### src/rtl/cpu_pkg.sv
// Shared types and encodings for the data-processing execute controller.
// FSM states, ARM opcode/condition encodings and ALU operand-form codes.
package cpu_pkg;

    typedef enum logic [2:0] {
        ST_IDLE  = 3'd0,
        ST_COND  = 3'd1,
        ST_RD_RN = 3'd2,
        ST_RD_RM = 3'd3,
        ST_EXEC  = 3'd4,
        ST_WB    = 3'd5
    } state_t;

    localparam logic [3:0] OP_AND = 4'b0000;
    localparam logic [3:0] OP_EOR = 4'b0001;
    localparam logic [3:0] OP_SUB = 4'b0010;
    localparam logic [3:0] OP_ADD = 4'b0100;
    localparam logic [3:0] OP_TST = 4'b1000;
    localparam logic [3:0] OP_TEQ = 4'b1001;
    localparam logic [3:0] OP_CMP = 4'b1010;
    localparam logic [3:0] OP_ORR = 4'b1100;
    localparam logic [3:0] OP_MOV = 4'b1101;
    localparam logic [3:0] OP_BIC = 4'b1110;
    localparam logic [3:0] OP_MVN = 4'b1111;

    localparam logic [3:0] COND_EQ = 4'b0000;
    localparam logic [3:0] COND_NE = 4'b0001;
    localparam logic [3:0] COND_CS = 4'b0010;
    localparam logic [3:0] COND_CC = 4'b0011;
    localparam logic [3:0] COND_MI = 4'b0100;
    localparam logic [3:0] COND_PL = 4'b0101;
    localparam logic [3:0] COND_VS = 4'b0110;
    localparam logic [3:0] COND_VC = 4'b0111;
    localparam logic [3:0] COND_HI = 4'b1000;
    localparam logic [3:0] COND_LS = 4'b1001;
    localparam logic [3:0] COND_GE = 4'b1010;
    localparam logic [3:0] COND_LT = 4'b1011;
    localparam logic [3:0] COND_GT = 4'b1100;
    localparam logic [3:0] COND_LE = 4'b1101;
    localparam logic [3:0] COND_AL = 4'b1110;
    localparam logic [3:0] COND_NV = 4'b1111;

    localparam logic [2:0] ALU_CODES_REG = 3'b000;
    localparam logic [2:0] ALU_CODES_IMM = 3'b001;

    function automatic logic op_supported(input logic [3:0] op);
        case (op)
            OP_AND, OP_EOR, OP_SUB, OP_ADD,
            OP_TST, OP_TEQ, OP_CMP, OP_ORR,
            OP_MOV, OP_BIC, OP_MVN: return 1'b1;
            default:                return 1'b0;
        endcase
    endfunction

    // Compare-class ops set flags unconditionally and never write Rd.
    function automatic logic op_compare(input logic [3:0] op);
        return (op == OP_TST) || (op == OP_TEQ) || (op == OP_CMP);
    endfunction

    function automatic logic op_arith(input logic [3:0] op);
        return (op == OP_SUB) || (op == OP_ADD) || (op == OP_CMP);
    endfunction

    function automatic logic op_is_sub(input logic [3:0] op);
        return (op == OP_SUB) || (op == OP_CMP);
    endfunction

endpackage

### src/rtl/cond_check.sv
// ARM condition-code evaluation against the current NZCV flags.
// Purely combinational; NV (4'b1111) never passes.
module cond_check
    import cpu_pkg::*;
(
    input  logic [3:0] cond,
    input  logic [3:0] nzcv,
    output logic       pass
);

    logic n;
    logic z;
    logic c;
    logic v;

    assign {n, z, c, v} = nzcv;

    always_comb begin
        pass = 1'b0;
        case (cond)
            COND_EQ: pass = z;
            COND_NE: pass = !z;
            COND_CS: pass = c;
            COND_CC: pass = !c;
            COND_MI: pass = n;
            COND_PL: pass = !n;
            COND_VS: pass = v;
            COND_VC: pass = !v;
            COND_HI: pass = c && !z;
            COND_LS: pass = !c || z;
            COND_GE: pass = (n == v);
            COND_LT: pass = (n != v);
            COND_GT: pass = !z && (n == v);
            COND_LE: pass = z || (n != v);
            COND_AL: pass = 1'b1;
            default: pass = 1'b0;
        endcase
    end

endmodule

### src/rtl/alu_exec_ctrl.sv
// Multi-cycle controller sequencing one data-processing instruction:
// condition check, operand reads, ALU execute, flag update and write-back.
module alu_exec_ctrl
    import cpu_pkg::*;
(
    input  logic        clk,
    input  logic        rst_n,
    input  logic        instr_valid,
    output logic        instr_ready,
    input  logic [31:0] instr,
    output logic [3:0]  rf_raddr,
    input  logic [31:0] rf_rdata,
    output logic [2:0]  alu_codes,
    output logic [3:0]  alu_opcode,
    output logic [31:0] alu_r1,
    output logic [31:0] alu_r2,
    output logic [31:0] alu_op2,
    input  logic [32:0] alu_data,
    output logic        rf_we,
    output logic [3:0]  rf_waddr,
    output logic [31:0] rf_wdata,
    output logic [3:0]  nzcv,
    output logic        done,
    output logic        illegal
);

    state_t      state;
    logic [31:0] ir;
    logic [31:0] op_a;
    logic [31:0] op_b;
    logic [31:0] result;

    logic [3:0]  cond;
    logic        imm_f;
    logic [3:0]  opcode;
    logic        s_bit;
    logic [3:0]  rn;
    logic [3:0]  rd;
    logic [7:0]  imm8;
    logic [3:0]  rm;
    logic        unused_ir;

    assign cond   = ir[31:28];
    assign imm_f  = ir[25];
    assign opcode = ir[24:21];
    assign s_bit  = ir[20];
    assign rn     = ir[19:16];
    assign rd     = ir[15:12];
    assign imm8   = ir[7:0];
    assign rm     = ir[3:0];

    assign unused_ir = ^{ir[27:26], ir[11:8]};

    logic cond_pass;

    cond_check u_cond (
        .cond (cond),
        .nzcv (nzcv),
        .pass (cond_pass)
    );

    // done blocks the accept so a new instruction lands the cycle after it.
    assign instr_ready = (state == ST_IDLE) && !done;
    assign rf_waddr    = rd;
    assign rf_wdata    = result;

    always_comb begin
        rf_raddr = 4'd0;
        case (state)
            ST_RD_RN: rf_raddr = rn;
            ST_RD_RM: rf_raddr = rm;
            default:  rf_raddr = 4'd0;
        endcase
    end

    always_comb begin
        alu_codes  = ALU_CODES_REG;
        alu_opcode = 4'd0;
        alu_r1     = 32'd0;
        alu_r2     = 32'd0;
        alu_op2    = 32'd0;
        if (state == ST_EXEC) begin
            alu_opcode = opcode;
            if (imm_f) begin
                alu_codes = ALU_CODES_IMM;
                alu_r2    = op_a;
                alu_op2   = {24'd0, imm8};
            end else begin
                alu_codes = ALU_CODES_REG;
                alu_r1    = op_a;
                alu_r2    = op_b;
            end
        end
    end

    logic [31:0] opnd_b;
    logic [31:0] res_next;
    logic        ovf;
    logic        arith;
    logic        flag_upd;
    logic [3:0]  nzcv_next;

    assign opnd_b   = imm_f ? {24'd0, imm8} : op_b;
    assign res_next = alu_data[31:0];
    assign arith    = op_arith(opcode);
    assign flag_upd = s_bit || op_compare(opcode);

    // Signed overflow judged on the operands as the ALU saw them.
    always_comb begin
        if (op_is_sub(opcode))
            ovf = (op_a[31] != opnd_b[31]) && (res_next[31] != op_a[31]);
        else
            ovf = (op_a[31] == opnd_b[31]) && (res_next[31] != op_a[31]);
    end

    assign nzcv_next = {
        res_next[31],
        (res_next == 32'd0),
        arith ? alu_data[32] : nzcv[1],
        arith ? ovf          : nzcv[0]
    };

    always_ff @(posedge clk or negedge rst_n) begin
        if (!rst_n) begin
            state   <= ST_IDLE;
            ir      <= 32'd0;
            op_a    <= 32'd0;
            op_b    <= 32'd0;
            result  <= 32'd0;
            nzcv    <= 4'd0;
            rf_we   <= 1'b0;
            done    <= 1'b0;
            illegal <= 1'b0;
        end else begin
            rf_we   <= 1'b0;
            done    <= 1'b0;
            illegal <= 1'b0;
            case (state)
                ST_IDLE: begin
                    if (instr_valid && instr_ready) begin
                        ir    <= instr;
                        state <= ST_COND;
                    end
                end
                ST_COND: begin
                    if (!cond_pass) begin
                        done  <= 1'b1;
                        state <= ST_IDLE;
                    end else if (!op_supported(opcode)) begin
                        done    <= 1'b1;
                        illegal <= 1'b1;
                        state   <= ST_IDLE;
                    end else begin
                        state <= ST_RD_RN;
                    end
                end
                ST_RD_RN: begin
                    op_a  <= rf_rdata;
                    state <= imm_f ? ST_EXEC : ST_RD_RM;
                end
                ST_RD_RM: begin
                    op_b  <= rf_rdata;
                    state <= ST_EXEC;
                end
                ST_EXEC: begin
                    result <= res_next;
                    if (flag_upd)
                        nzcv <= nzcv_next;
                    rf_we <= !op_compare(opcode);
                    done  <= 1'b1;
                    state <= ST_WB;
                end
                ST_WB: begin
                    state <= ST_IDLE;
                end
                default: begin
                    state <= ST_IDLE;
                end
            endcase
        end
    end

endmodule

### config.mk
export PLATFORM = ihp-sg13g2
export DESIGN_NAME = alu_exec_ctrl
export DESIGN_NICKNAME = d
export VERILOG_FILES = /design/src/rtl/cpu_pkg.sv /design/src/rtl/cond_check.sv /design/src/rtl/alu_exec_ctrl.sv
export SDC_FILE = /design/constraint.sdc
export NUM_CORES = 1
export LEC_CHECK = 0
export ABC_AREA = 1
export ABC_CLOCK_PERIOD_IN_PS = 2860
export BUFFER_PORTS_ARGS = -buffer_cell sg13g2_buf_1
export CAP_MARGIN = 25
export CORE_MARGIN = 22
export CORE_UTILIZATION = 55
export CTS_CLUSTER_DIAMETER = 50
export DETAILED_ROUTE_END_ITERATION = 10
export PLACE_DENSITY = 0.95
export REMOVE_ABC_BUFFERS = 1
export SLEW_MARGIN = 30
export SYNTH_ARGS = -nofsm -noshare
export SYNTH_HDL_FRONTEND = slang
export SYNTH_SLANG_ARGS = --single-unit
### constraint.sdc
create_clock -name clk -period 2.86 [get_ports clk]
set_clock_uncertainty 0.2 [all_clocks]
set_input_delay 0.572 -clock clk [delete_from_list [all_inputs] [get_ports clk]]
set_output_delay 0.572 -clock clk [all_outputs]
set_load 0.02 [all_outputs]
### ihp-sg13g2_excerpts/config.mk
# Excerpt of ihp-sg13g2/config.mk
# The design's config.mk overrides what is set with ?=.
export DONT_USE_CELLS += \
sg13g2_lgcp_1 \
sg13g2_sighold \
sg13g2_slgcp_1 \
sg13g2_dfrbp_2
export CORE_MARGIN ?= 17.5
export PLACE_DENSITY ?= 0.65
export MIN_ROUTING_LAYER    ?= Metal2
export MAX_ROUTING_LAYER    ?= Metal5
### ihp-sg13g2_excerpts/tech.lef
# Excerpt of ihp-sg13g2/lef/sg13g2_tech.lef
LAYER Metal1
  TYPE ROUTING ;
  DIRECTION HORIZONTAL ;
  PITCH 0.42 ;
  WIDTH 0.16 ;
END Metal1
LAYER Metal2
  TYPE ROUTING ;
  DIRECTION VERTICAL ;
  PITCH 0.48 ;
  WIDTH 0.20 ;
END Metal2
LAYER Metal3
  TYPE ROUTING ;
  DIRECTION HORIZONTAL ;
  PITCH 0.42 ;
  WIDTH 0.20 ;
END Metal3
LAYER Metal4
  TYPE ROUTING ;
  DIRECTION VERTICAL ;
  PITCH 0.48 ;
  WIDTH 0.20 ;
END Metal4
LAYER Metal5
  TYPE ROUTING ;
  DIRECTION HORIZONTAL ;
  PITCH 0.42 ;
  WIDTH 0.20 ;
END Metal5
# Excerpt of ihp-sg13g2/lef/sg13g2_stdcell.lef
SITE CoreSite
  CLASS CORE ;
  SIZE 0.48 BY 3.78 ;
END CoreSite
### ihp-sg13g2_excerpts/setRC.tcl
# Excerpt of ihp-sg13g2/setRC.tcl
# Resistance in kohm and capacitance in pF, per um of wire. Final timing uses extracted values instead.
set_layer_rc -layer Metal2 -resistance 2.53519E-03 -capacitance 1.69121E-04
set_layer_rc -layer Metal3 -resistance 1.54329E-03 -capacitance 1.82832E-04
set_layer_rc -layer Metal4 -resistance 6.31424E-04 -capacitance 1.66454E-04
set_layer_rc -layer Metal5 -resistance 6.84051E-04 -capacitance 8.57431E-05
set_wire_rc -signal -resistance 2.07259E-03 -capacitance 1.73072E-04
set_wire_rc -clock -resistance 2.48603E-03 -capacitance 1.44812E-04
### ihp-sg13g2_excerpts/cells.lib
/* An excerpt, not the whole library; the values are those that the flow read. Cells: for some kinds
   of gate, the type with the most total area after synthesis (run 1). It also covers part of the
   worst setup path after synthesis (run 1). Some of that path's arcs have their delay table, with
   only the index points near the path's slews and loads. The other tables are samples, cut to their
   first index points. Other cells, attributes and tables are omitted. */
/* ihp-sg13g2/lib/sg13g2_stdcell_typ_1p20V_25C.lib */
library (sg13g2_stdcell_typ_1p20V_25C) {
  delay_model : table_lookup;
  capacitive_load_unit (1,pf);
  leakage_power_unit : "1pW";
  time_unit : "1ns";
  voltage_unit : "1V";
  nom_temperature : 25;
  nom_voltage : 1.2;
  operating_conditions (sg13g2_stdcell_typ_1p20V_25C) {
    process : 1;
    temperature : 25;
    voltage : 1.2;
  }
  power_lut_template (POWER_7x7ds1) {
    variable_1 : input_transition_time;
    variable_2 : total_output_net_capacitance;
  }
  lu_table_template (TIMING_DELAY_7x7ds1) {
    variable_1 : input_net_transition;
    variable_2 : total_output_net_capacitance;
  }
  power_lut_template (passive_POWER_7x1ds1) {
    variable_1 : input_transition_time;
  }
  cell (sg13g2_buf_4) {
    area : 14.5152;
    pin (X) {
      direction : "output";
      function : "A";
      timing () {
        related_pin : "A";
        timing_sense : positive_unate;
        timing_type : combinational;
        cell_fall (TIMING_DELAY_7x7ds1) {
          index_1 ("0.0186, 0.0966");
          index_2 ("0.001, 0.0936, 0.156");
          values ( \
            "0.0624446, 0.126646, 0.162059", \
            "0.0998451, 0.165055, 0.200625" \
          );
        }
      }
    }
    pin (A) {
      direction : "input";
      capacitance : 0.00370215;
      rise_capacitance : 0.0038592;
      fall_capacitance : 0.00354511;
    }
  }
  cell (sg13g2_dfrbpq_1) {
    area : 48.9888;
    cell_leakage_power : 510.516;
    pin (Q) {
      direction : "output";
      function : "IQ";
      timing () {
        related_pin : "CLK";
        timing_sense : non_unate;
        timing_type : rising_edge;
        cell_fall (TIMING_DELAY_7x7ds1) {
          index_1 ("0.0186, 0.0966, 0.174");
          index_2 ("0.001, 0.0234");
          values ( \
            "0.154285, 0.209118", \
            "0.191894, 0.246853", \
            "0.217177, 0.272107" \
          );
        }
      }
    }
    pin (CLK) {
      direction : "input";
      capacitance : 0.00276968;
      rise_capacitance : 0.00296935;
      fall_capacitance : 0.00253673;
      internal_power () {
        rise_power (passive_POWER_7x1ds1) {
          index_1 ("0.0186, 0.0966, 0.174");
          values ( \
            "0.0110468, 0.0106605, 0.0106869" \
          );
        }
      }
    }
    pin (D) {
      direction : "input";
      capacitance : 0.00141962;
      rise_capacitance : 0.00140953;
      fall_capacitance : 0.00142972;
    }
    pin (RESET_B) {
      direction : "input";
      capacitance : 0.00508666;
      rise_capacitance : 0.00509659;
      fall_capacitance : 0.00507838;
    }
    ff (IQ,IQN) {
      clear : "RESET_B'";
      clocked_on : "CLK";
      next_state : "D";
    }
  }
  cell (sg13g2_inv_2) {
    area : 7.2576;
    pin (Y) {
      direction : "output";
      function : "!(A)";
      timing () {
        related_pin : "A";
        timing_sense : negative_unate;
        timing_type : combinational;
        cell_fall (TIMING_DELAY_7x7ds1) {
          index_1 ("0.0966, 0.174");
          index_2 ("0.001, 0.0468");
          values ( \
            "0.0342181, 0.117249", \
            "0.0429622, 0.15119" \
          );
        }
      }
    }
    pin (A) {
      direction : "input";
      capacitance : 0.00567488;
      rise_capacitance : 0.0057764;
      fall_capacitance : 0.00557335;
    }
  }
  cell (sg13g2_nand2_1) {
    area : 7.2576;
    cell_leakage_power : 81.2456;
    pin (Y) {
      direction : "output";
      function : "!(A*B)";
      timing () {
        related_pin : "A";
        timing_sense : negative_unate;
        timing_type : combinational;
        cell_fall (TIMING_DELAY_7x7ds1) {
          index_1 ("0.0186, 0.0966");
          index_2 ("0.001, 0.0234");
          values ( \
            "0.0301493, 0.124142", \
            "0.0529312, 0.165599" \
          );
        }
      }
      internal_power () {
        related_pin : "B";
        rise_power (POWER_7x7ds1) {
          index_1 ("0.0186, 0.0966, 0.174");
          index_2 ("0.001, 0.0234");
          values ( \
            "0.00191815, 0.00206323", \
            "0.00176814, 0.00192937", \
            "0.00188254, 0.00186873" \
          );
        }
      }
    }
    pin (A) {
      direction : "input";
      capacitance : 0.00288593;
      rise_capacitance : 0.00292764;
      fall_capacitance : 0.00284422;
    }
    pin (B) {
      direction : "input";
      capacitance : 0.00297812;
      rise_capacitance : 0.00309603;
      fall_capacitance : 0.0028602;
    }
  }
  cell (sg13g2_nor2_2) {
    area : 10.8864;
    pin (Y) {
      direction : "output";
      function : "!(A+B)";
      timing () {
        related_pin : "B";
        timing_sense : negative_unate;
        timing_type : combinational;
        cell_rise (TIMING_DELAY_7x7ds1) {
          index_1 ("0.0186, 0.0966, 0.174");
          index_2 ("0.0234, 0.039");
          values ( \
            "0.0993172, 0.144975", \
            "0.133242, 0.179925", \
            "0.161613, 0.212425" \
          );
        }
      }
    }
    pin (A) {
      direction : "input";
      capacitance : 0.00580332;
      rise_capacitance : 0.0057576;
      fall_capacitance : 0.00584904;
    }
    pin (B) {
      direction : "input";
      capacitance : 0.00560432;
      rise_capacitance : 0.00575112;
      fall_capacitance : 0.00545751;
    }
  }
  cell (sg13g2_o21ai_1) {
    area : 9.072;
    cell_leakage_power : 126.64;
    pin (Y) {
      direction : "output";
      function : "!((A1+A2)*B1)";
    }
    pin (A1) {
      direction : "input";
      capacitance : 0.00337155;
      rise_capacitance : 0.00346418;
      fall_capacitance : 0.00327892;
    }
    pin (A2) {
      direction : "input";
      capacitance : 0.0033406;
      rise_capacitance : 0.00352754;
      fall_capacitance : 0.00315366;
    }
    pin (B1) {
      direction : "input";
      capacitance : 0.00320963;
      rise_capacitance : 0.00329962;
      fall_capacitance : 0.00311964;
    }
  }
}
# --- Word-level counts from Yosys, hierarchy flattened ---
# Memories as Yosys holds them, arrays and structs flattened.
# Index checks and enable logic that the tools add are counted.
classes:
  addsub: 0
  n_mul: 0
  n_div: 0
  n_lt_le_gt_ge: 0
  eq_ne: 29
  shift: 0
  muxes: 26
  n_bitwise: 0
  reduce_logical: 26
ops:
  columns: ["cell", "n"]
  rows:
  - ["$mux W32", 5]
  - ["$eq A4 B4 Y1 const B", 10]
  - ["$logic_not A32 Y1", 1]
  - ["$eq A4 B3 Y1 const B", 5]
  - ["$mux W8", 2]
  - ["$pmux W1 S15", 1]
  - ["$pmux W3 S5", 1]
  - ["$eq A4 B2 Y1 const B", 3]
  - ["$mux W1", 10]
  - ["$logic_or A1 B1 Y1", 8]
  - ["$pmux W4 S2", 1]
  - ["$eq A3 B2 Y1 const B", 2]
  - ["$logic_and A1 B1 Y1", 6]
  - ["$logic_not A1 Y1", 6]
  - ["$mux W3", 2]
  - ["$eq A4 B1 Y1 const B", 1]
  - ["$logic_not A4 Y1", 1]
  - ["$mux W2", 2]
  - ["$mux W4", 1]
  - ["$reduce_and A2 Y1", 2]
  - ["$eq A3 B1 Y1 const B", 1]
  - ["$eq A3 B3 Y1 const B", 1]
  - ["$logic_not A3 Y1", 1]
  - ["$ne A1 B1 Y1", 3]
  - ["4 further kinds", 5]
word_totals:
  regBits: 138
  latchBits: 0
  ramBits: 0
  mem_bits_ro: 16
  out_inout_bits: 151
  word_cells: 92
  memories: 1
memory_table:
  columns: ["name", "depth", "word_bits", "read_ports", "rd_ports_with_merged_regs", "wr", "line_no", "source"]
  rows:
  - ["(name not given)", 16, 1, 1, 0, 0, "cpu_pkg.sv:47", "case (op)"]

# --- Logic depth before layout (Yosys ltp) ---
# Gate-level depths: netlist (run 1).
logic_depth:
  ltp_word: 8
  depth_mapped: 12

# --- By module ---
# From an unflattened synthesis (run 1), not the netlist that was laid out.
unflattened:
  cells_unflattened: 673
  area_unflattened_um2: 11417.9
modules_own_cells:
  columns: ["mod", "instances", "cells_per_inst", "area_per_inst_um2"]
  rows:
  - ["alu_exec_ctrl", 1, 635, 11122.2]
  - ["cond_check", 1, 38, 295.7]

# --- Worst setup path before layout (run 1) ---
# Ideal clock, no wire load.
synth_timing:
  kind: "flip-flop to output port"
  from: "register state[0]"
  to: "output alu_r2[29]"
  arrival_time_ns: 0.951
  t_required_ns: 2.088
  slack_ns: 1.137
  stages_incl_launch_ff: 9
  n_path_buf: 3
  path_cell_list: "dfrbpq_1 nor2_2 nand2_1 buf_4 nor2_2 inv_2 buf_4 buf_4 o21ai_1"
synth_between:
  elab_chain_len: 2
synth_rtl:
  columns: ["element", "line_no", "source"]
  rows:
  - ["start: declaration", "alu_exec_ctrl.sv:27", "state_t state;"]
  - ["start signal: assignment", "alu_exec_ctrl.sv:159", "state <= imm_f ? ST_EXEC : ST_RD_RM;"]
  - ["$eq A3 B3 Y1", "alu_exec_ctrl.sv:82", "if (state == ST_EXEC) begin"]
  - ["$mux W32", "alu_exec_ctrl.sv:82", null]
  - ["end: declaration", "alu_exec_ctrl.sv:16", "output logic [31:0] alu_r2,"]
# No other way between the ends.

# --- Worst setup path after layout (run 1) ---
layout_timing:
  from: "register state[0]"
  to: "output alu_r2[19]"
# The elaborated chain is that of the path after synthesis.

# --- Cells and area after synthesis (run 1), for the excerpt's cell types ---
synth_cells_by_type:
  columns: ["cell_type", "n", "total_area_um2"]
  rows:
  - ["dfrbpq_1", 132, 6466.5]
  - ["nand2_1", 130, 943.5]
  - ["o21ai_1", 102, 925.3]
  - ["buf_4", 15, 217.7]
  - ["nor2_2", 3, 32.7]
  - ["inv_2", 2, 14.5]
  - ["other types (20)", 304, 2823.1]
  - ["total", 688, 11423.4]

# --- Cell delays on the worst setup path before layout (run 1) ---
# Ideal clock, no wire load.
synth_path_start:
  kind: "flip-flop to output port"
  launch_clock_arrival_ns: 0.0000
synth_path_arcs:
  columns: ["cell_type", "pins", "edges", "in_slew_ns", "fanout", "output_load_pF", "arc_delay_ns", "out_arrival_ns"]
  rows:
  - ["dfrbpq_1", "CLK->Q", "rise->fall", 0.0000, 5, 0.0177, 0.1861, 0.1861]
  - ["nor2_2", "A->Y", "fall->rise", 0.0623, 2, 0.0058, 0.0678, 0.2539]
  - ["nand2_1", "A->Y", "rise->fall", 0.0466, 1, 0.0036, 0.0498, 0.3037]
  - ["buf_4", "A->X", "fall->fall", 0.0394, 10, 0.0320, 0.0940, 0.3977]
  - ["nor2_2", "B->Y", "fall->rise", 0.0395, 2, 0.0258, 0.1154, 0.5131]
  - ["inv_2", "A->Y", "rise->fall", 0.1242, 3, 0.0087, 0.0528, 0.5659]
  - ["buf_4", "A->X", "fall->fall", 0.0369, 10, 0.0319, 0.0927, 0.6587]
  - ["buf_4", "A->X", "fall->fall", 0.0394, 10, 0.0291, 0.0920, 0.7506]
  - ["o21ai_1", "A2->Y", "fall->rise", 0.0374, 1, 0.0200, 0.2008, 0.9514]
synth_capture:
  arrival_time_ns: 0.9514
  t_required_ns: 2.0880
  slack_ns: 1.1366

==> qor.csv, run 1 <==
stage,metric,value,unit
setup_path,R2R Setup Slk,0.97,ns
clock_network,PostCTS Resize Cnt,0,
global_routing,GR peak layer,Metal2,
floorplan,CORE AREA,20100,µm²
sta,Least-Margin Pin Slew,0.303,ns
yosys,Synth top cells by count,"dfrbpq_1, nand2_1, o21ai_1, inv_1, nor2_1",
yosys,Yosys reg bits,132,
sta,Max-slew headroom,0.879,
global_routing,routing usage on Metal4,0.00301,
sta,period utilisation layout,0.904,
power_and_ir_drop,sequential power share,0.485,
global_routing,GR Overflow Total,0,
floorplan,I/O Pins,251,
detailed_routing,antenna-violating nets left,0,
setup_path,crit path DAT,1.81,ns
yosys,Yosys top cell by area,dfrbpq_1,
sta,final setup fails,0,
min_path,hold path endpoint,rf_wdata[23],
cells_and_area,area grow syn2layout,27.0,%
detailed_routing,Vias/cell,5.48,
sta,fin. max-slew vios,0,
run_status,violated checks,fanout limit,
sta,final worst slack,0.273,ns
min_path,type of the most critical hold path,reg2reg,
setup_path,r2r endpoint,rf_wdata[27],
sta,RSZ-0062 raised after global routing,false,
placed_design,DP HPWL,21200,µm
detailed_routing,drt first pass iters,5,
global_routing,vias in the first global route,5521,
placed_design,GPL Wtd Cong,0.609,
power_and_ir_drop,sw frac,0.266,
global_routing,GR Layer Usage Metal2,0.259,
floorplan,Die H,188,µm
setup_path,kind of critical path,reg2out,
placed_design,PortBufs,218,
clock_network,root buffer cell,buf_8,
sta,Max Clock Freq,387,MHz
yosys,Mapped Cells,688,
power_and_ir_drop,VDD IR-drop max,19900,µV
global_routing,Metal3 Use GR,0.163,
floorplan,chip width,188,µm
cells_and_area,share of cells above drive strength 1,0.0618,
yosys,Most used DFF post-synth,dfrbpq_1,
detailed_routing,final WL,27600,µm
min_path,Worst Hold Depth,2,
clock_network,CTS tree,done,
setup_path,CP Launch Type,flip-flop,
clock_network,Clock Pin Slew Worst Setup and Hold Paths,0.02,ns
sta,max-fanout violation count,1,
yosys,sequential element share of the synthesized area,0.566,
yosys,"count leader, synth",dfrbpq_1,
global_routing,global-route wire length before repair,41300,µm
clock_network,Worst-Skew Late Latency,0.36,ns
global_routing,total track usage,0.103,
detailed_routing,via count,5413,
clock_network,clock sinks,132,
setup_path,Reg2Reg Launch Point,state[0],
setup_path,WP data required,2.09,ns
placed_design,post-place setup slack,0.660,ns
cells_and_area,Final nets,1085,
detailed_routing,DR WL/cell,28.0,µm
power_and_ir_drop,P_int,6100,µW
global_routing,initial antenna violation count,0,
yosys,area share of the largest cell type after synthesis,0.566,
run_status,run status,"finished, violations left",
floorplan,# rows,37,
clock_network,Post-CTS Setup Repair Bufs,0,
setup_path,r2r worst-path depth,9,
power_and_ir_drop,leakage,0.468,µW
cells_and_area,diode count,0,
sta,crit path time final,2.59,ns
yosys,Syn. warnings,1,
clock_network,TritonCTS buffer count,49,
detailed_routing,drt initial violations,294,
detailed_routing,drt drc,0,
detailed_routing,DRT Metal2 WL,14600,µm
floorplan,Initial Utilization,0.567,
power_and_ir_drop,Power Density,572,nW/µm²
clock_network,CTS max path bufs,3,
clock_network,CTS H-tree depth,5,
sta,Worst Hold Slack,0.0854,ns
sta,final hold vios,0,
floorplan,die area,35400,µm²
yosys,Avg Inst Size Synth,16.6,µm²
setup_path,Worst setup EP type,primary output,
run,# Max-Cap Violations,0,
power_and_ir_drop,Psw,2200,µW
power_and_ir_drop,Clk pwr share,0.282,
detailed_routing,Metal4 routed WL,693,µm
yosys,synth top area cells,"dfrbpq_1, nand2_1, o21ai_1",
clock_network,hold_buf cts,0,
power_and_ir_drop,Gate power share,0.234,
yosys,Syn Std Cell Area,11400,µm²
min_path,worst hold start,rf_wdata[23],
global_routing,largest net degree at the start of global routing,17,
setup_path,"critical path fanouts, max",8,
floorplan,Tap Count,0,
detailed_routing,routed length on Metal3,12300,µm
yosys,synth unique cells,26,
==> per-layer routing <==
metal,up-vias,part of all wire
Metal5,-,0.00033
Metal3,133,0.45
Metal1,2847,-
Metal4,2,0.025
Metal2,2431,0.53
==> metrics by stage <==
step	instances	total power, µW	util	setup TNS [ns]	instance area [µm²]
finish	987	8300	0.720	0	14500
global route	987	8670	0.720	0	14500
CTS	987	8320	0.720	0	14500
detailed placement	934	5930	0.645	0	13000
global placement	934	5820	0.645	0	13000
floorplan	648	5230	-	-19.73	10900
==> worst max path at each step <==
stage             start          to  cells after the start
2_1_floorplan  state[0]   alu_r1[0]                      5
4_1_cts        state[0]  alu_r2[30]                      8
6_report       state[0]  alu_r2[19]                      8
3_3_place_gp   state[0]  alu_r2[19]                      8
3_5_place_dp   state[0]  alu_r2[18]                      8
5_1_grt        state[0]  alu_r2[10]                      8
==> flip-flops by register name, indices dropped and copies added, names as in the netlist, 3 cells and up <==
| name | cells |
|---|---|
| nzcv | 4 |
| rf_wdata | 32 |
| op_a | 32 |
| ir | 26 |
| state | 3 |
| op_b | 32 |
==> area by class of cell <==
class                           instances  area, µm²
Timing Repair Buffer                  286       2080
Fill cell                             867       5630
Clock inverter                          4       21.8
Multi-Input combinational cell        400       3740
Inverter                               90        499
Clock buffer                           49       1500
Sequential cell                       132       6470
Tie cell                               26        189
==> worst max-delay path, stage by stage, from the launching register on <==
cell and delay (ns):
dfrbpq_1 0.21, nor2_2 0.08, nand2_1 0.25, nor2_2 0.16, buf_1 0.22, buf_1 0.22
nand2_1 0.11, o21ai_1 0.06, buf_1 0.15
==> cell usage in the layout, fill, tap and decap left out <==
cell	synthesis	layout
buf_1	37	283
dfrbpq_1	132	132
nand2_1	130	130
o21ai_1	102	102
inv_1	87	91
nor2_1	65	65
mux2_1	46	46
buf_8	7	33
tielo	1	26
a21oi_1	19	19
buf_16	0	16
nand3_1	11	11
nand4_1	8	8
nor2b_1	5	5
nor2_2	3	3
buf_2	6	3
inv_2	2	2
a22oi_1	2	2
nor3_1	2	2
nor4_1	2	2
inv_4	1	1
nor3_2	1	1
xor2_1	1	1
a21oi_2	1	1
nand2_2	1	1
xnor2_1	1	1
==> kinds of logic (layout without fill, tap and decap cells) <==
group / count (synthesis) / after routing / share of synthesized area
and+or+nand+nor: 228 / 228 / 0.153
muxes: 46 / 46 / 0.0731
buffers and inverters: 155 / 429 / 0.105
other: 1 / 26 / 0.000635
DFF: 132 / 132 / 0.566
xor gates and xnor gates: 2 / 2 / 0.00254
AOI/OAI and AO/OA: 124 / 124 / 0.0993
==> power groups by stage <==
stage	clock (µW)	combinational [µW]	sequential (µW)
2_1_floorplan	0	1120	4110
3_3_place_gp	0	1820	4000
3_5_place_dp	0	1900	4030
4_1_cts	2350	1940	4020
5_1_grt	2450	2150	4080
6_report	2340	1940	4020
(Power assumes the default switching activity.)
==> run 2, diff against run 1 <==
- SYNTH_HIERARCHICAL: default -> 1
==> run 2 against run 1 <==
The run still ends with fanout limit unresolved. Count of clock-buffer cells in the layout is the same. Cell area grew 0.33%. Via count down 3.3%. Highest routed layer is now Metal4. Setup slack improved by 0.13 ns. Hold slack better by 0.0038 ns. Flip-flop and latch count unchanged. Clock power barely moved. Critical path depth unchanged. Largest cell class unchanged. Final cell count fell by 1.7%. Maximum frequency rose by 5.1%. Die area barely moved. Wire length fell by 4.8%.
==> qor.csv, run 2 <==
stage,metric,value,unit,change
clock_network,clock sinks,132,,unchanged
min_path,Worst Hold Depth,2,,unchanged
clock_network,CTS H-tree depth,5,,unchanged
yosys,Yosys top cell by area,dfrbpq_1,,unchanged
setup_path,R2R Setup Slk,0.72,ns,was 0.97 ns
global_routing,initial antenna violation count,0,,unchanged
yosys,Avg Inst Size Synth,17.0,µm²,was 16.6 µm²
clock_network,root buffer cell,buf_8,,unchanged
clock_network,Worst-Skew Late Latency,0.36,ns,about the same
floorplan,# rows,37,,unchanged
setup_path,Reg2Reg Launch Point,state[1],,was state[0]
yosys,Most used DFF post-synth,dfrbpq_1,,unchanged
placed_design,DP HPWL,21000,µm,was 21200 µm
floorplan,Initial Utilization,0.567,,about the same
sta,Least-Margin Pin Slew,0.501,ns,was 0.303 ns
setup_path,cell mode on critical path,buf_1,,unchanged
sta,period utilisation layout,0.861,,was 0.904
yosys,synth top area cells,"dfrbpq_1, mux2_1, nand2_1",,"was dfrbpq_1, nand2_1, o21ai_1"
global_routing,GR Overflow Total,0,,unchanged
setup_path,Worst path max stage delay,0.25,ns,about the same
setup_path,crit path DAT,1.69,ns,was 1.81 ns
min_path,hold path endpoint,rf_wdata[5],,was rf_wdata[23]
cells_and_area,diode count,0,,unchanged
clock_network,Post-CTS Setup Repair Bufs,0,,unchanged
power_and_ir_drop,leakage,0.465,µW,was 0.468 µW
sta,final hold vios,0,,unchanged
cells_and_area,share of cells above drive strength 1,0.0619,,was 0.0618
detailed_routing,final WL,26300,µm,was 27600 µm
cells_and_area,area grow syn2layout,27.5,%,was 27.0%
setup_path,Worst setup EP type,primary output,,unchanged
cells_and_area,Final Util,0.723,,was 0.720
setup_path,"critical path fanouts, max",8,,unchanged
clock_network,Clock Pin Slew Worst Setup and Hold Paths,0.02,ns,about the same
run,# Max-Cap Violations,0,,unchanged
floorplan,chip width,188,µm,about the same
detailed_routing,DR WL/cell,27.1,µm,was 28.0 µm
clock_network,CTS max path bufs,3,,unchanged
yosys,Synth top cells by count,"dfrbpq_1, nand2_1, o21ai_1, inv_1, nor2_1",,unchanged
yosys,main combinational cell family by area after synthesis,simple AND/OR/NAND/NOR gates,,unchanged
min_path,worst hold start,rf_wdata[5],,was rf_wdata[23]
yosys,Syn Std Cell Area,11400,µm²,about the same
run_status,violated checks,fanout limit,,unchanged
detailed_routing,via count,5236,,was 5413
yosys,mux cell area share after synthesis,0.103,,was 0.0731
clock_network,TritonCTS buffer count,49,,unchanged
yosys,post-synthesis xor/xnor area fraction,0.00127,,was 0.00254
clock_network,CTS tree,done,,unchanged
yosys,area share of the largest cell type after synthesis,0.566,,about the same
placed_design,GPL Wtd Cong,0.611,,was 0.609
yosys,Mapped Cells,673,,was 688
yosys,sequential element share of the synthesized area,0.566,,about the same
setup_path,Slowest cell on crit path,nor2_2,,was nand2_1
yosys,post-synthesis compound-gate area fraction,0.0806,,was 0.0993
detailed_routing,routed length on Metal3,11600,µm,was 12300 µm
cells_and_area,"leading cell type in the layout, fill and taps excluded",buf_1,,unchanged
cells_and_area,most frequent cells in the layout,"buf_1, nand2_1, dfrbpq_1, o21ai_1, inv_1",,"was buf_1, dfrbpq_1, nand2_1, o21ai_1, inv_1"
global_routing,total track usage,0.0993,,was 0.103
floorplan,Tap Count,0,,unchanged
floorplan,die area,35400,µm²,about the same
setup_path,r2r worst-path depth,9,,unchanged
sta,final setup fails,0,,unchanged
yosys,synth unique cells,24,,was 26
yosys,Syn. warnings,4,,was 1
detailed_routing,Metal4 routed WL,516,µm,was 693 µm
floorplan,Die H,188,µm,about the same
floorplan,I/O Pins,251,,unchanged
detailed_routing,drt drc,0,,unchanged
min_path,type of the most critical hold path,reg2reg,,unchanged
cells_and_area,Final nets,1068,,was 1085
sta,fin. max-slew vios,0,,unchanged
sta,Max-slew headroom,0.800,,was 0.879
setup_path,r2r endpoint,op_a[2],,was rf_wdata[27]
global_routing,largest net degree at the start of global routing,17,,unchanged
setup_path,CP Launch Type,flip-flop,,unchanged
power_and_ir_drop,Power Density,570,nW/µm²,was 572 nW/µm²
power_and_ir_drop,VDD IR-drop max,11200,µV,was 19900 µV
setup_path,WP data required,2.09,ns,about the same
detailed_routing,antenna-violating nets left,0,,unchanged
power_and_ir_drop,Total Power,8300,µW,about the same
sta,Max Clock Freq,406,MHz,was 387 MHz
detailed_routing,Vias/cell,5.40,,was 5.48
floorplan,CORE AREA,20100,µm²,unchanged
global_routing,vias in the first global route,5376,,was 5521
setup_path,critical-path cell list,nor2_2 > nand2_2 > nor2_2 > buf_1 > buf_1 > nand2_1 > o21ai_1 > buf_1,,was nor2_2 > nand2_1 > nor2_2 > buf_1 > buf_1 > nand2_1 > o21ai_1 > buf_1
cells_and_area,Filler cells,878,,was 867
detailed_routing,drt first pass iters,4,,was 5
global_routing,global-route wire length before repair,39900,µm,was 41300 µm
setup_path,kind of critical path,reg2out,,unchanged
sta,crit path time final,2.46,ns,was 2.59 ns
yosys,post-synthesis simple-gate area fraction,0.157,,was 0.153
sta,max-fanout violation count,1,,unchanged
clock_network,hold_buf cts,0,,unchanged
detailed_routing,DRT Metal2 WL,14200,µm,was 14600 µm
sta,RSZ-0062 raised after global routing,false,,unchanged
clock_network,PostCTS Resize Cnt,0,,unchanged
run_status,run status,"finished, violations left",,unchanged
detailed_routing,drt initial violations,315,,was 294
yosys,Yosys reg bits,132,,unchanged
placed_design,PortBufs,218,,unchanged
run 2: changes by cell type in the layout (fill, tap and decap cells not counted), sizes merged, moves of 2 or more:
cell,before,now
a21oi,20,13
buf,335,331
inv,94,78
mux2,46,65
nand2,131,134
nand3,11,17
nand4,8,0
nor2,68,73
nor4,2,0
o21ai,102,86
run 2: logic make-up (layout without fill, tap and decap cells):
kind of cell	count (synthesis)	in the layout
buffers and inverters	137	409
flip-flops	132	132
multiplexers	65	65
AND/OR/NAND/NOR	236	236
AO/OA/AOI/OAI	101	101
XOR/XNOR	1	1
other	1	26
run 2: stage by stage:
stage	cell area (µm²)	TNS [ns]	hold slack, ns	std cells	setup slack [ns]
6_report	14600	0	0.0891	970	0.399
3_5_place_dp	13000	0	0.0819	917	0.761
4_1_cts	14600	0	0.0895	970	0.364
3_3_place_gp	13000	0	0.0758	917	0.799
2_1_floorplan	11000	-3.64	0.0696	635	-0.575
5_1_grt	14600	0	0.111	970	0.224
run 2: per-layer routing:
layer   global-route usage  vias up  part of all wire
Metal5                   0        -                 0
Metal4                   0        0             0.020
Metal3               0.154       99              0.44
Metal2               0.255     2345              0.54
Metal1                   -     2792                 -
run 2: worst max path at each step:
stage | cells past startpoint | end | startpoint | slack (ns)
after global placement | 8 | alu_r1[0] | state[0] | 0.80
after detailed placement | 8 | alu_r2[5] | state[0] | 0.76
after CTS | 8 | alu_r2[12] | state[0] | 0.36
after floorplan | 3 | rf_raddr[0] | state[2] | -0.58
final | 8 | alu_r2[5] | state[0] | 0.40
after global routing | 8 | alu_r2[12] | state[0] | 0.22
run 2: where the power goes:
part / total, µW / internal [µW] / switching [µW]
combinational: 1940 / 769 / 1170
clock: 2320 / 1660 / 659
sequential: 4040 / 3730 / 310
run 2: layout make-up:
type                       count  area, µm²  share of cell area
multi-input combinational    403       3900               0.268
clock buffer                  49       1500               0.103
inverter                      74        414              0.0284
timing repair buffer         282       2050               0.141
clock inverter                 4       21.8             0.00150
tie                           26        189              0.0130
sequential                   132       6470               0.444
run 2: worst max-delay path, delay by kind of cell (launching register included):
| kind | cells | cell delay (ns) |
|---|---|---|
| simple gates | 4 | 0.54 |
| flops | 1 | 0.21 |
| compound gates | 1 | 0.06 |
| buf+inv | 3 | 0.53 |
==> run 3, diff against run 2 <==
- REMOVE_ABC_BUFFERS: 1 -> default
==> run 3 against run 2 <==
Via count is 0.29% lower. Sequential share of layout area unchanged. Global-route usage decreased by 0.12 points. Critical path type unchanged. Critical path depth rose by 1. Critical endpoint is now alu_r2[9]. Total power hardly changed. Cell area unchanged. Register-to-register slack better by 0.31 ns. Highest routed layer unchanged. Count of clock-buffer cells in the layout is the same. Wire length rose by 0.86%. Clock power about the same. Hold slack got worse by 0.0030 ns. Final cell count up 0.10%. The flow still finishes with violations (fanout limit).
==> qor.csv, run 3 (synthesis gave the netlist of run 2 again) <==
stage,metric,value,unit,change
run_status,run status,"finished, violations left",,unchanged
run_status,violated checks,fanout limit,,unchanged
setup_path,Levels on crit path,9,,was 8
sta,Least-Margin Pin Slew,0.340,ns,was 0.501 ns
detailed_routing,drt drc,0,,unchanged
setup_path,Reg2Reg Launch Point,state[2],,was state[1]
setup_path,"CP delay by family, top",buffers and inverters,,was simple AND/OR/NAND/NOR gates
clock_network,PostCTS Resize Cnt,0,,unchanged
min_path,type of the most critical hold path,reg2reg,,unchanged
detailed_routing,Vias/cell,5.38,,was 5.40
clock_network,clock sinks,132,,unchanged
clock_network,Post-CTS Setup Repair Bufs,0,,unchanged
cells_and_area,"leading cell type in the layout, fill and taps excluded",buf_1,,unchanged
detailed_routing,DRT Metal2 WL,14300,µm,was 14200 µm
power_and_ir_drop,sequential power share,0.485,,was 0.487
setup_path,critical-path cell list,nor2_2 > nand2_2 > buf_1 > nor2_2 > buf_1 > buf_1 > nand2_1 > o21ai_1 > buf_1,,was nor2_2 > nand2_2 > nor2_2 > buf_1 > buf_1 > nand2_1 > o21ai_1 > buf_1
clock_network,CTS tree,done,,unchanged
detailed_routing,DR WL/cell,27.3,µm,was 27.1 µm
setup_path,"critical path fanouts, max",8,,unchanged
detailed_routing,final WL,26500,µm,was 26300 µm
clock_network,root buffer cell,buf_8,,unchanged
setup_path,CP Launch Type,flip-flop,,unchanged
detailed_routing,via count,5221,,was 5236
floorplan,Initial Utilization,0.567,,unchanged
global_routing,GR Overflow Total,0,,unchanged
setup_path,kind of critical path,reg2out,,unchanged
detailed_routing,routed length on Metal3,11900,µm,was 11600 µm
floorplan,Die H,188,µm,unchanged
sta,final setup fails,0,,unchanged
sta,Max Clock Freq,381,MHz,was 406 MHz
floorplan,die area,35400,µm²,unchanged
run,# Max-Cap Violations,0,,unchanged
detailed_routing,drt initial violations,270,,was 315
cells_and_area,share of cells above drive strength 1,0.0577,,was 0.0619
setup_path,r2r worst-path depth,7,,was 9
sta,fin. max-slew vios,0,,unchanged
floorplan,CORE AREA,20100,µm²,unchanged
cells_and_area,Final nets,1069,,was 1068
placed_design,GPL Wtd Cong,0.597,,was 0.611
setup_path,CP Launch Point,state[0],,unchanged
cells_and_area,area grow syn2layout,27.5,%,unchanged
power_and_ir_drop,sw frac,0.259,,was 0.258
setup_path,Slowest cell on crit path,nor2_2,,unchanged
cells_and_area,Filler cells,878,,unchanged
setup_path,R2R Setup Slk,1.03,ns,was 0.72 ns
detailed_routing,drt first pass iters,4,,unchanged
detailed_routing,Metal4 routed WL,357,µm,was 516 µm
clock_network,CTS H-tree depth,5,,unchanged
setup_path,Worst setup EP type,primary output,,unchanged
floorplan,I/O Pins,251,,unchanged
setup_path,cell mode on critical path,buf_1,,unchanged
setup_path,r2r endpoint,op_a[9],,was op_a[2]
sta,crit path time final,2.62,ns,was 2.46 ns
detailed_routing,antenna-violating nets left,0,,unchanged
sta,period utilisation layout,0.917,,was 0.861
global_routing,total track usage,0.0980,,was 0.0993
floorplan,chip width,188,µm,unchanged
cells_and_area,most frequent cells in the layout,"buf_1, nand2_1, dfrbpq_1, o21ai_1, inv_1",,unchanged
setup_path,Worst path max stage delay,0.22,ns,was 0.25 ns
sta,final hold vios,0,,unchanged
power_and_ir_drop,leakage,0.464,µW,was 0.465 µW
global_routing,largest net degree at the start of global routing,17,,unchanged
power_and_ir_drop,Gate power share,0.235,,was 0.234
setup_path,crit path DAT,1.85,ns,was 1.69 ns
floorplan,# rows,37,,unchanged
global_routing,global-route wire length before repair,39500,µm,was 39900 µm
clock_network,CTS max path bufs,3,,unchanged
power_and_ir_drop,VDD IR-drop max,8910,µV,was 11200 µV
cells_and_area,Final Util,0.723,,unchanged
power_and_ir_drop,P_int,6160,µW,about the same
power_and_ir_drop,Power Density,571,nW/µm²,was 570 nW/µm²
setup_path,crit path to,alu_r2[9],,was alu_r2[5]
sta,post-route setup TNS,0,ns,unchanged
placed_design,DP HPWL,21100,µm,was 21000 µm
setup_path,worst path buffer plus inverter count,4,,was 3
sta,RSZ-0062 raised after global routing,false,,unchanged
setup_path,WP data required,2.09,ns,about the same
placed_design,PortBufs,218,,unchanged
clock_network,Clock Pin Slew Worst Setup and Hold Paths,0.02,ns,about the same
sta,max-fanout violation count,1,,unchanged
clock_network,TritonCTS buffer count,49,,unchanged
power_and_ir_drop,Clk pwr share,0.280,,was 0.279
floorplan,Tap Count,0,,unchanged
global_routing,initial antenna violation count,0,,unchanged
cells_and_area,diode count,0,,unchanged
global_routing,vias in the first global route,5369,,was 5376
clock_network,hold_buf cts,0,,unchanged
sta,Max-slew headroom,0.864,,was 0.800
clock_network,Worst-Skew Late Latency,0.35,ns,was 0.36 ns
power_and_ir_drop,Psw,2150,µW,was 2140 µW
[run 3: changes by cell type in the layout (fill, tap and decap cells not counted), sizes merged]
cell  before  now
buf      331  332
[run 3: layout make-up]
type,count,area [µm²],share of cell area
clock buffers,49,1500,0.103
inverters,74,414,0.0284
multi-input cells,403,3900,0.268
clock inverters,4,21.8,0.00150
repair buffers,283,2050,0.141
tie cells,26,189,0.0130
flip-flops and latches,132,6470,0.444
[run 3: worst min path at each step]
| stage | to | slack, ns | from | cells past startpoint |
|---|---|---|---|---|
| floorplan | ir[20] | 0.07 | ir[20] | 2 |
| global route | rf_wdata[30] | 0.11 | rf_wdata[30] | 2 |
| global placement | rf_wdata[13] | 0.08 | rf_wdata[13] | 2 |
| detailed placement | rf_wdata[5] | 0.08 | rf_wdata[5] | 2 |
| finish | rf_wdata[5] | 0.09 | rf_wdata[5] | 2 |
| CTS | rf_wdata[5] | 0.09 | rf_wdata[5] | 2 |
[run 3: worst register-to-register path, delay by kind of cell (launching register included)]
kind	cells	stage delay [ns]
simple gates	2	0.41
buf+inv	4	0.79
flops	1	0.23
compound gates	1	0.05
[run 3: power groups by stage]
stage	sequential (µW)	combinational, µW	clock [µW]
6_report	4030	1950	2320
5_1_grt	4090	2150	2430
4_1_cts	4030	1970	2340
3_5_place_dp	4040	1940	0
3_3_place_gp	4000	1870	0
2_1_floorplan	4090	1270	0
[run 3: per-layer routing]
| layer | track usage | share of wire | up-vias |
|---|---|---|---|
| Metal5 | 0 | 0 | - |
| Metal2 | 0.245 | 0.54 | 2332 |
| Metal3 | 0.157 | 0.45 | 95 |
| Metal1 | - | - | 2794 |
| Metal4 | 0.000502 | 0.013 | 0 |
[run 3: through the flow]
step	worst slack, ns	total power [µW]	hold WS [ns]	area, µm²	std cells
after floorplan	1.10	5360	0.0696	11600	698
after global placement	0.705	5870	0.0761	13000	918
after detailed placement	0.636	5980	0.0802	13000	918
after CTS	0.227	8330	0.0879	14600	971
after global routing	0.0819	8670	0.108	14600	971
final	0.236	8310	0.0861	14600	971
